--- config.mk ---
export PLATFORM = asap7
export DESIGN_NAME = dmem_arbiter
export DESIGN_NICKNAME = d
export VERILOG_FILES = /design/src/rtl/dmem_arbiter_pkg.sv /design/src/rtl/dmem_arbiter_rr_pick.sv /design/src/rtl/dmem_arbiter.sv
export SDC_FILE = /design/constraint.sdc
export NUM_CORES = 1
export LEC_CHECK = 0
export BUFFER_PORTS_ARGS = -buffer_cell BUFx2_ASAP7_75t_R
export CAP_MARGIN = 20
export CORE_ASPECT_RATIO = 0.75
export CORE_MARGIN = 1
export CORE_UTILIZATION = 43
export CORNER = BC
export CTS_BUF_LIST = BUFx16f_ASAP7_75t_R
export DETAILED_ROUTE_END_ITERATION = 12
export PLACE_DENSITY_LB_ADDON = 0.05
export SYNTH_ARGS = -nofsm -noshare
export SYNTH_HDL_FRONTEND = slang
export SYNTH_SLANG_ARGS = --single-unit
--- constraint.sdc ---
# times in ps, capacitances in fF
create_clock -name clk -period 285 [get_ports clk]
set_input_delay 57 -clock clk [delete_from_list [all_inputs] [get_ports clk]]
set_output_delay 57 -clock clk [all_outputs]
set_load 2 [all_outputs]
--- src/rtl/dmem_arbiter_pkg.sv ---
// Shared types and constants for the dmem arbiter slice.
package dmem_arb_pkg;
  typedef enum logic {ARB = 1'b0, OWN = 1'b1} arb_state_t;

  localparam int DEF_NREQ      = 2;
  localparam int DEF_AW        = 32;
  localparam int DEF_DW        = 32;
  localparam int DEF_MAX_BURST = 4;

  // Width of a requester index; never below one bit.
  function automatic int idx_w(input int n);
    return (n > 1) ? $clog2(n) : 1;
  endfunction
endpackage

--- src/rtl/dmem_arbiter_rr_pick.sv ---
// Round-robin picker: rotate req so last+1 sits at bit 0, take lowest set bit, rotate back.
module rr_pick
  import dmem_arb_pkg::*;
#(
  parameter int NREQ = DEF_NREQ,
  localparam int IW  = idx_w(NREQ)
) (
  input  logic [NREQ-1:0] req,
  input  logic [IW-1:0]   last,
  output logic [NREQ-1:0] gnt,
  output logic [IW-1:0]   idx
);
  int                  start;
  logic [2*NREQ-1:0]   rot2;
  logic [2*NREQ-1:0]   back2;
  logic [NREQ-1:0]     rot;
  logic [NREQ-1:0]     pick;

  always_comb begin
    start = (last == IW'(NREQ-1)) ? 0 : int'(last) + 1;
    rot2  = {req, req} >> start;
    rot   = rot2[NREQ-1:0];
    pick  = rot & (-rot);
    back2 = {pick, pick} << start;
    gnt   = back2[2*NREQ-1:NREQ];
    idx   = '0;
    for (int i = 0; i < NREQ; i++)
      if (gnt[i]) idx = IW'(i);
  end
endmodule

--- src/rtl/dmem_arbiter.sv ---
// Shares single-port dmem between NREQ requesters: round-robin with bounded lock, registered read return.
module dmem_arbiter
  import dmem_arb_pkg::*;
#(
  parameter int NREQ      = DEF_NREQ,
  parameter int AW        = DEF_AW,
  parameter int DW        = DEF_DW,
  parameter int MAX_BURST = DEF_MAX_BURST
) (
  input  logic                     clk,
  input  logic                     reset,
  input  logic [NREQ-1:0]          req,
  input  logic [NREQ-1:0]          we,
  input  logic [NREQ-1:0]          lock,
  input  logic [NREQ-1:0][AW-1:0]  addr,
  input  logic [NREQ-1:0][DW-1:0]  wdata,
  output logic [NREQ-1:0]          gnt,
  output logic [DW-1:0]            rdata,
  output logic [NREQ-1:0]          rvalid,
  output logic                     mem_we,
  output logic [AW-1:0]            mem_adr,
  output logic [DW-1:0]            mem_wd,
  input  logic [DW-1:0]            mem_rd
);
  localparam int IW = idx_w(NREQ);
  localparam int BW = $clog2(MAX_BURST + 1);

  arb_state_t      state, state_n;
  logic [IW-1:0]   last, last_n, owner, owner_n, g, pick_idx;
  logic [BW-1:0]   burst_cnt, burst_n;
  logic [NREQ-1:0] pick_gnt;
  logic            xfer;

  rr_pick #(.NREQ(NREQ)) u_pick (
    .req  (req),
    .last (last),
    .gnt  (pick_gnt),
    .idx  (pick_idx)
  );

  always_comb begin
    gnt     = '0;
    g       = '0;
    xfer    = 1'b0;
    state_n = state;
    last_n  = last;
    owner_n = owner;
    burst_n = burst_cnt;
    if (!reset) begin
      case (state)
        ARB: begin
          if (|req) begin
            gnt    = pick_gnt;
            g      = pick_idx;
            xfer   = 1'b1;
            last_n = pick_idx;
            if (lock[pick_idx] && MAX_BURST > 1) begin
              state_n = OWN;
              owner_n = pick_idx;
              burst_n = BW'(1);
            end
          end
        end
        OWN: begin
          // last still holds owner, so a forced release resumes the search at owner+1
          if (req[owner]) begin
            gnt[owner] = 1'b1;
            g          = owner;
            xfer       = 1'b1;
            burst_n    = burst_cnt + BW'(1);
            if (!lock[owner] || burst_n == BW'(MAX_BURST)) begin
              state_n = ARB;
              burst_n = '0;
            end
          end else begin
            state_n = ARB;
            burst_n = '0;
          end
        end
        default: state_n = ARB;
      endcase
    end
  end

  assign mem_we  = xfer & we[g];
  assign mem_adr = xfer ? addr[g]  : '0;
  assign mem_wd  = xfer ? wdata[g] : '0;

  always_ff @(posedge clk) begin
    if (reset) begin
      state     <= ARB;
      last      <= IW'(NREQ-1);
      owner     <= '0;
      burst_cnt <= '0;
      rdata     <= '0;
      rvalid    <= '0;
    end else begin
      state     <= state_n;
      last      <= last_n;
      owner     <= owner_n;
      burst_cnt <= burst_n;
      if (xfer && !we[g]) begin
        rdata  <= mem_rd;
        rvalid <= gnt;
      end else begin
        rvalid <= '0;
      end
    end
  end
endmodule

==> flow_summary_export.csv, run 1 <==
group,metric,value,unit
clock_tree,clk_latency,32,ps
placement,dp_hpwl,1.247,mm
logic_synthesis,ys_types,28,
drt,vias,5272,
clock_tree,htreeDepth,2,
grt,grt_overflow,0,
worst_hold_path,hold_depth,3,
drt,drc_errors,0,
timing,finalHoldViolations,0,
placement,gp_congestion,0.6016,
cells_and_area,nets,847,
drt,ant_nets,0,
clock_tree,tritoncts,"done",
timing,finalCritPeriodShare,98.66,%
timing,fmax,3556,MHz
worst_setup_path,cp.arrival,224,ps
floorplanning,start_util,43.90,%
cells_and_area,num_antenna_cells,0,
pwr,p_leak,44.67,nW
pwr,peakVddDrop,0.004482,V
grt,grt_pass1_vias,4983,
worst_setup_path,cp_max_fo,51,
grt,grt_max_degree,52,
worst_setup_path,path_class,"reg2out",
drt,vias_per_cell,7.067,
placement,numPortBuffers,268,
placement,place_inst,736,
drt,routed_wl,1.594,mm
drt,dr.first_iter.drc_count,201,
drt,wl_per_cell,2.137,um
timing,finalCriticalPeriod,281.2,ps
logic_synthesis,syn_area,46.89,um^2
clock_tree,cts_root_buf,"BUFx16f",
timing,tightest_slew,79.63,ps
cells_and_area,drive_above_1_share,60.88,%
grt,track_usage,11.86,%
timing,rsz0062_at_grt,"true",
logic_synthesis,yosysSeqAreaShare,24.88,%
timing,relSlewSlack,75.12,%
floorplanning,fp.dieH,11.04,um
grt,grt_first_pass_wirelength,2.407,mm
worst_setup_path,cp-start-kind,"flop",
timing,slew_violations,0,
worst_setup_path,worstSetupEndpointType,"primary output",
clock_tree,clockBufferDepth,2,
logic_synthesis,ys_ff_latch,40,
clock_tree,path_clk_slew,8,ps
clock_tree,cts_made_buffers,5,
logic_synthesis,yosysWarnings,1,
timing,setup_violations,0,
cells_and_area,final_cells,746,
logic_synthesis,synth_fp_nets,600,
worst_hold_path,hp-class,"in2reg",
worst_setup_path,critPathRequiredTime,228,ps
run_status,status,"finished clean",
logic_synthesis,synthCells,432,
floorplanning,die_width,14.06,um
run,maxCapViolations,0,
timing,fin_setup_tns,0,ps
logic_synthesis,avgSynthCellArea,0.1085,um^2
cells_and_area,finish.utilization,64.44,%
pwr,power.density,11360,nW/um^2
worst_setup_path,reg2reg_depth,7,
drt,drt-pass1-iter-count,4,
timing,fin_worst_skew,1.833,ps
cells_and_area,areaGrowthSynthToFinish,46.80,%
floorplanning,placementRows,33,
clock_tree,cts.sinks,40,
floorplanning,core,106.8,um^2
floorplanning,die_area,155.2,um^2
floorplanning,io-pin-count,269,
## cells in the final DEF (no fill, tap or decap), types with 2 or more instances in the layout
| cell | Yosys | routed |
|---|---|---|
| OA21x2 | 3 | 3 |
| BUFx3 | 16 | 20 |
| OAI21x1 | 34 | 34 |
| DFFHQNx1 | 40 | 38 |
| BUFx6f | 1 | 8 |
| AOI21x1 | 3 | 3 |
| OR5x1 | 32 | 32 |
| NAND2x1 | 2 | 2 |
| DFFHQNx2 | 0 | 2 |
| AND3x1 | 3 | 3 |
| INVx2 | 0 | 3 |
| INVx1 | 76 | 76 |
| OA211x2 | 67 | 67 |
| OR3x1 | 68 | 68 |
| AND2x2 | 4 | 4 |
| NOR2x1 | 2 | 2 |
| BUFx16f | 0 | 5 |
| AO21x1 | 3 | 3 |
| BUFx2 | 33 | 261 |
| OR2x2 | 34 | 34 |
## power by group
| part | switching (mW) | internal [mW] |
|---|---|---|
| Clock | 0.0899 | 0.163 |
| Sequential | 0.00761 | 0.231 |
| Combinational | 0.138 | 0.152 |
| Total | 0.235 | 0.547 |
## synth_stat cells, drive strengths merged
| master | number | area, um^2 |
|---|---|---|
| NAND3 | 1 | 0.1604 |
| DFFHQN | 40 | 11.66 |
| OAI21 | 34 | 3.966 |
| NOR3 | 2 | 0.4520 |
| OR3 | 69 | 6.051 |
| NOR2 | 2 | 0.1750 |
| OA211 | 67 | 7.815 |
| AND4 | 1 | 0.1021 |
| AND2 | 5 | 0.4957 |
| NAND2 | 2 | 0.1750 |
| AO22 | 1 | 0.1312 |
| AO221 | 1 | 0.1458 |
| AND3 | 4 | 0.3645 |
| INV | 77 | 3.412 |
| AO21 | 3 | 0.2624 |
| OR5 | 32 | 3.732 |
| OA21 | 3 | 0.3062 |
| OR2 | 34 | 2.974 |
| AOI221 | 1 | 0.2041 |
| BUF | 50 | 3.951 |
| AOI21 | 3 | 0.3499 |
## registers in the layout (all words and copies together) (netlist names)
register / count
last: 1
burst_cnt: 3
rvalid: 2
owner: 1
rdata: 32
state: 1
## logic make-up after synthesis
| group | synth area share, % |
|---|---|
| simple gates | 31.31 |
| buf+inv | 15.70 |
| compound gates | 28.11 |
| flops | 24.88 |
## layout make-up
type | count | area (um^2)
clock buffer | 5 | 1.604
timing repair buffer | 290 | 22.15
tap | 66 | 1.925
fill | 617 | 37.98
inverter | 77 | 3.412
clock inverter | 3 | 0.1750
multi-input combinational | 265 | 27.88
sequential | 40 | 11.69
## layer usage
metal / global-route usage [%] / wire length [um]
M7: 0 / 0
M6: 0 / 0
M5: 7.035 / 184
M4: 6.203 / 221
M3: 20.80 / 669
M2: 24.90 / 518
## worst max-delay path, stage by stage, from the launching register on
cell and delay (ps):
DFFHQNx2 48, AND2x4 18, AOI221x1 20, BUFx6f 27
OA211x2 39, BUFx2 17
## final timing paths
path | from | to | slack, ps
min reg2reg | burst_cnt[2]$_SDFFE_PP0P_ | burst_cnt[2]$_SDFFE_PP0P_ | 43
max reg2reg | state$_SDFF_PP0_ | rdata[29]$_SDFFE_PP0P_ | 44
min | we[1] | rvalid[1]$_SDFF_PP0_ | 41
max | state$_SDFF_PP0_ | mem_wd[5] | 4
## per-stage QoR
| step | power (mW) | hold slack (ps) | area [um^2] | setup WS (ps) |
|---|---|---|---|---|
| 3_5_place_dp | 0.5304 | 42.20 | 66.67 | 14.46 |
| 3_3_place_gp | 0.5291 | 41.52 | 66.67 | 15.48 |
| 6_report | 0.7819 | 41.38 | 68.83 | 3.821 |
| 5_1_grt | 0.8039 | 41.01 | 68.83 | -1.600 |
| 4_1_cts | 0.7817 | 40.33 | 68.47 | 0.1785 |
| 2_1_floorplan | 0.4234 | 40.46 | 46.89 | 27.77 |
## what timing repair did
item	4_1_cts	5_1_grt
gates resized for setup	1	10
hold buffers	0	0
setup buffers	0	2
pin swaps	0	4
setup endpoints to repair	5	64
Power figures use the tool's default switching activity.
==> inputs of run 2 (changes only) <==
--- a/config.mk
+++ b/config.mk
@@ -7,9 +7,11 @@
 export LEC_CHECK = 0
 export BUFFER_PORTS_ARGS = -buffer_cell BUFx2_ASAP7_75t_R
 export CAP_MARGIN = 20
+export CELL_PAD_IN_SITES_DETAIL_PLACEMENT = 2
+export CELL_PAD_IN_SITES_GLOBAL_PLACEMENT = 2
 export CORE_ASPECT_RATIO = 0.75
 export CORE_MARGIN = 1
-export CORE_UTILIZATION = 43
+export CORE_UTILIZATION = 23
 export CORNER = BC
 export CTS_BUF_LIST = BUFx16f_ASAP7_75t_R
 export DETAILED_ROUTE_END_ITERATION = 12
==> run 2 against run 1 <==
The run now ends with negative setup slack unresolved; sequential power about the same; count of clock-buffer cells in the layout up 1; critical path depth up 1; via count up 1.1%; non-clock buffer count up 12; clock power up 15%; flip-flop and latch count unchanged; cell count up 5.0%; core utilization down 28 points.
==> flow_summary_export.csv, run 2 (synthesized netlist as in run 1, its figures left out) <==
group,metric,value,unit
run_status,status,"complete, but fails checks",
run_status,violations,"negative setup slack",
placement,numPortBuffers,268,
placement,gp_congestion,0.5571,
floorplanning,fp.dieH,14.37,um
timing,setup_violations,35,
worst_setup_path,cp_max_fo,12,
cells_and_area,regMostFlops,"rdata",
clock_tree,cts_hold_buf,0,
timing,worst_slack,-3.566,ps
floorplanning,die_width,18.49,um
drt,wl_m3,876,um
floorplanning,io-pin-count,269,
timing,finalHoldViolations,0,
drt,wl_m2,739,um
worst_setup_path,cp.arrival,232,ps
drt,drc_errors,0,
cells_and_area,num_antenna_cells,0,
floorplanning,core,199.5,um^2
worst_setup_path,critPathRequiredTime,228,ps
clock_tree,htreeDepth,2,
drt,wl_per_cell,2.605,um
clock_tree,cts.sinks,40,
cells_and_area,final_common_cell,"BUFx2",
pwr,peakVddDrop,0.005449,V
worst_setup_path,path_class,"reg2out",
cells_and_area,reg_top3,"rdata (32), burst_cnt (3), rvalid (2)",
timing,tightest_slew,61.57,ps
clock_tree,clockBufferDepth,2,
grt,grt_overflow,0,
timing,relSlewSlack,80.76,%
clock_tree,path_clk_slew,9,ps
pwr,p_leak,49.26,nW
floorplanning,start_util,23.51,%
cells_and_area,finish.utilization,36.85,%
cells_and_area,drive_above_1_share,61.62,%
placement,dp_hpwl,1.516,mm
worst_hold_path,hp-class,"in2reg",
drt,vias,5328,
timing,fin_worst_skew,2.287,ps
timing,rsz0062_at_grt,"true",
drt,routed_wl,2.040,mm
drt,dr.first_iter.drc_count,168,
worst_setup_path,worstSetupEndpointType,"primary output",
cells_and_area,areaGrowthSynthToFinish,56.75,%
floorplanning,placementRows,45,
clock_tree,cts_root_buf,"BUFx16f",
drt,ant_nets,0,
clock_tree,clk_latency,32,ps
cells_and_area,largest_reg_flops,32,
timing,finalCritPeriodShare,101.3,%
grt,track_usage,8.885,%
clock_tree,tritoncts,"done",
clock_tree,cts_made_buffers,5,
drt,wl_m4,194,um
timing,finalCriticalPeriod,288.6,ps
drt,vias_per_cell,6.805,
grt,grt_first_pass_wirelength,2.991,mm
grt,grt_pass1_vias,5456,
grt,grt_max_degree,44,
cells_and_area,fillers,1294,
floorplanning,die_area,265.6,um^2
worst_setup_path,cp-start-kind,"flop",
pwr,power.density,11720,nW/um^2
cells_and_area,mostFrequentLayoutCells,"BUFx2 (215), INVx1 (76), OR3x1 (68), OA211x2 (67), BUFx3 (48)",
timing,fmax,3465,MHz
timing,slew_violations,0,
drt,drt-pass1-iter-count,4,
placement,post-place-ws,11.89,ps
run,maxCapViolations,0,
cells_and_area,nets,860,
-- run 2: changes by cell type in the layout (fill, tap and decap cells not counted), sizes merged --
cell	change
AO221	+1
INV	-1
BUF	+13
-- run 2: what timing repair did --
action,4_1_cts,5_1_grt
endpoints found under the setup margin,65,64
endpoints found under the hold margin,0,0
cloned,7,3
setup buffers,1,3
pin swaps,27,36
resized for setup,63,39
-- run 2: area by class of cell --
class                   instances  area [um^2]  area share [%]
flip-flops and latches         40        11.69           15.91
clock buffers                   6        1.925           2.619
clock inverters                 2       0.1312          0.1785
repair buffers                302        25.68           34.93
inverters                      77        3.412           4.642
multi-input cells             266        28.04           38.15
well taps                      90        2.624           3.571
-- run 2: worst paths after layout --
| check | start | end | slack [ps] | cells after the start |
|---|---|---|---|---|
| setup reg to reg | state$_SDFF_PP0_ | rdata[0]$_SDFFE_PP0P_ | 36 | 9 |
| hold reg to reg | burst_cnt[2]$_SDFFE_PP0P_ | burst_cnt[2]$_SDFFE_PP0P_ | 43 | 2 |
| setup / recovery | state$_SDFF_PP0_ | mem_wd[19] | -4 | 6 |
| hold / removal | we[1] | rvalid[1]$_SDFF_PP0_ | 42 | 3 |
-- run 2: worst max-delay path, stage by stage (launching register included) --
cell	delay, ps
DFFHQNx2	52
AND2x4	22
AO221x2	35
BUFx6f	22
OR3x1	22
OA211x2	27
BUFx3	15
-- run 2: stage by stage --
step	area (um^2)	setup TNS, ps	std cells	hold WS, ps	power, mW
3_3_place_gp	67.46	0	761	41.90	0.5344
4_1_cts	71.73	-36.62	777	41.16	0.8500
5_1_grt	73.50	-334.4	783	43.11	0.8886
6_report	73.50	-57.45	783	42.48	0.8610
2_1_floorplan	46.89	0	432	40.46	0.4234
3_5_place_dp	67.46	0	761	42.01	0.5359
-- run 2: per-layer routing --
layer  global-route usage (%)  vias to the layer above  share of wire [%]
M7                          0                        -                  0
M1                          -                     2050                  -
M4                      4.417                      191                9.5
M6                          0                        0                  0
M5                      5.549                        0                 11
M2                      17.82                     2732                 36
M3                      16.06                      355                 43
-- run 2: power breakdown --
group / internal [mW] / switching [mW] / total, mW
clock network: 0.194 / 0.0956 / 0.290
logic: 0.182 / 0.150 / 0.332
registers: 0.231 / 0.00816 / 0.239
==> inputs of run 3 (changes only) <==
--- a/config.mk
+++ b/config.mk
@@ -15,7 +15,8 @@
 export CORNER = BC
 export CTS_BUF_LIST = BUFx16f_ASAP7_75t_R
 export DETAILED_ROUTE_END_ITERATION = 12
-export PLACE_DENSITY_LB_ADDON = 0.05
+export GPL_TIMING_DRIVEN = 0
+export PLACE_DENSITY = 0.89
 export SYNTH_ARGS = -nofsm -noshare
 export SYNTH_HDL_FRONTEND = slang
 export SYNTH_SLANG_ARGS = --single-unit
==> run 3 against run 2 <==
The run still ends with negative setup slack unresolved; sequential share of layout area grew 0.24 points; die area is the same; flip-flop and latch count is the same; setup slack lost 0.31 ps; total power shrank 1.6%; count of clock-buffer cells in the layout is the same; sequential power is essentially flat; cell count grew 2.2%.
==> flow_summary_export.csv, run 3 (synthesized netlist as in run 1, its figures left out) <==
group,metric,value,unit
clock_tree,clk_latency,33,ps
pwr,total_power,0.8471,mW
pwr,peakVddDrop,0.004299,V
floorplanning,die_area,265.6,um^2
worst_setup_path,cp.arrival,232,ps
floorplanning,core,199.5,um^2
cells_and_area,num_antenna_cells,0,
run_status,violations,"negative setup slack",
clock_tree,cts_made_buffers,5,
cells_and_area,nets,877,
timing,worst_slack,-3.875,ps
timing,rsz0062_at_grt,"true",
worst_hold_path,hold_depth,3,
timing,fin_worst_skew,2.393,ps
timing,finalHoldViolations,0,
grt,grt_overflow,0,
worst_setup_path,path_class,"reg2out",
run_status,status,"complete, but fails checks",
worst_setup_path,crit_path_max_incr_delay,37,ps
cells_and_area,reg_top3,"rdata (32), burst_cnt (3), rvalid (2)",
cells_and_area,finish.utilization,36.26,%
drt,drc_errors,0,
cells_and_area,multi_input_area,27.88,um^2
timing,setup_violations,42,
placement,dp_hpwl,1.641,mm
floorplanning,io-pin-count,269,
cells_and_area,regMostFlops,"rdata",
grt,grt_pass1_vias,5398,
timing,tightest_slew,42.41,ps
timing,fin_setup_tns,-94.20,ps
worst_setup_path,cp_top_family,"buffers and inverters",
cells_and_area,fillers,1341,
timing,finalCritPeriodShare,101.4,%
clock_tree,cts_hold_buf,0,
run,maxCapViolations,0,
pwr,p_leak,47.01,nW
clock_tree,tritoncts,"done",
floorplanning,start_util,23.51,%
worst_setup_path,crit_buf_inv,4,
placement,numPortBuffers,266,
cells_and_area,final_cells,800,
drt,vias,5340,
drt,ant_nets,0,
timing,fmax,3462,MHz
clock_tree,path_clk_slew,10,ps
floorplanning,placementRows,45,
worst_setup_path,reg2reg_depth,7,
placement,gp_congestion,0.5721,
grt,grt_max_degree,15,
timing,slew_violations,0,
floorplanning,die_width,18.49,um
cells_and_area,final_cell_area,72.33,um^2
clock_tree,clockBufferDepth,2,
pwr,power.density,11710,nW/um^2
worst_setup_path,slowest_stage,"DFFHQNx1",
cells_and_area,largest_reg_flops,32,
cells_and_area,areaGrowthSynthToFinish,54.26,%
worst_setup_path,crit_top_cell,"BUFx6f",
timing,finalCriticalPeriod,288.9,ps
worst_hold_path,hp-class,"in2reg",
drt,dr.first_iter.drc_count,99,
cells_and_area,drive_above_1_share,62.39,%
drt,routed_wl,1.951,mm
placement,dpl-instance-area,68.91,um^2
clock_tree,htreeDepth,2,
drt,wl_per_cell,2.439,um
cells_and_area,final_common_cell,"BUFx2",
placement,post-place-ws,-3.076,ps
drt,drt-pass1-iter-count,3,
worst_setup_path,crit_cells,8,
clock_tree,cts_root_buf,"BUFx16f",
timing,whs,39.31,ps
worst_setup_path,critPathRequiredTime,228,ps
cells_and_area,mostFrequentLayoutCells,"BUFx2 (287), INVx1 (76), OR3x1 (68), OA211x2 (67), DFFHQNx1 (39)",
worst_setup_path,worstPathCellList,"BUFx6f > AND2x4 > AO221x2 > BUFx6f > BUFx6f > OR3x1 > OA211x2 > BUFx2",
drt,vias_per_cell,6.675,
timing,relSlewSlack,86.75,%
grt,grt_first_pass_wirelength,2.928,mm
worst_setup_path,worstSetupEndpointType,"primary output",
worst_setup_path,cp_max_fo,10,
cells_and_area,regArea,11.68,um^2
worst_setup_path,cp-start-kind,"flop",
floorplanning,fp.dieH,14.37,um
worst_setup_path,ff2ff_setup_slack,75,ps
grt,track_usage,8.624,%
clock_tree,cts.sinks,40,
placement,place_inst,788,
run 3: cell count changes in the layout (fill, tap and decap cells not counted):
cell / delta
BUFx4: -2
AO221x2: -1
DFFHQNx2: -1
INVx6: +1
BUFx2: +72
BUFx6f: -22
DFFHQNx1: +1
BUFx3: -27
INVx2: -1
BUFx4f: -1
BUFx10: -2
run 3: report_power, final:
| group | leakage (nW) | internal [mW] | switching (mW) |
|---|---|---|---|
| sequential | 6.56 | 0.230 | 0.00703 |
| combinational | 38.3 | 0.165 | 0.147 |
| clock | 2.10 | 0.196 | 0.101 |
run 3: layer usage:
layer	GRT usage (%)	wire, um	vias up
M3	14.76	780	369
M4	4.607	218	202
M7	0	0	-
M5	5.154	213	4
M1	-	-	2080
M2	18.04	732	2685
M6	0.2885	6	0
run 3: final timing paths:
path / start / end
worst max register to register: state$_SDFF_PP0_ / rdata[28]$_SDFFE_PP0P_
worst max-delay path: state$_SDFF_PP0_ / mem_adr[18]
worst min register to register: burst_cnt[2]$_SDFFE_PP0P_ / burst_cnt[2]$_SDFFE_PP0P_
worst min-delay path: we[1] / rvalid[1]$_SDFF_PP0_
run 3: area by class of cell:
class | instances | share of cell area (%)
multi-input combinational | 265 | 38.54
timing repair buffer | 270 | 27.88
sequential | 40 | 16.15
buffer | 50 | 6.168
inverter | 77 | 4.717
tap | 90 | 3.628
clock buffer | 6 | 2.661
clock inverter | 2 | 0.2620
run 3: tightest hold or removal path: stages:
cell and delay, ps:
BUFx2 11, OR3x1 10, INVx1 5
run 3: repair_timing:
action                                  in CTS  in global routing
setup buffers                                4                  0
endpoints found under the setup margin      59                 63
pin swaps                                    4                  0
gates resized for setup                     26                  5
cloned                                       0                  0
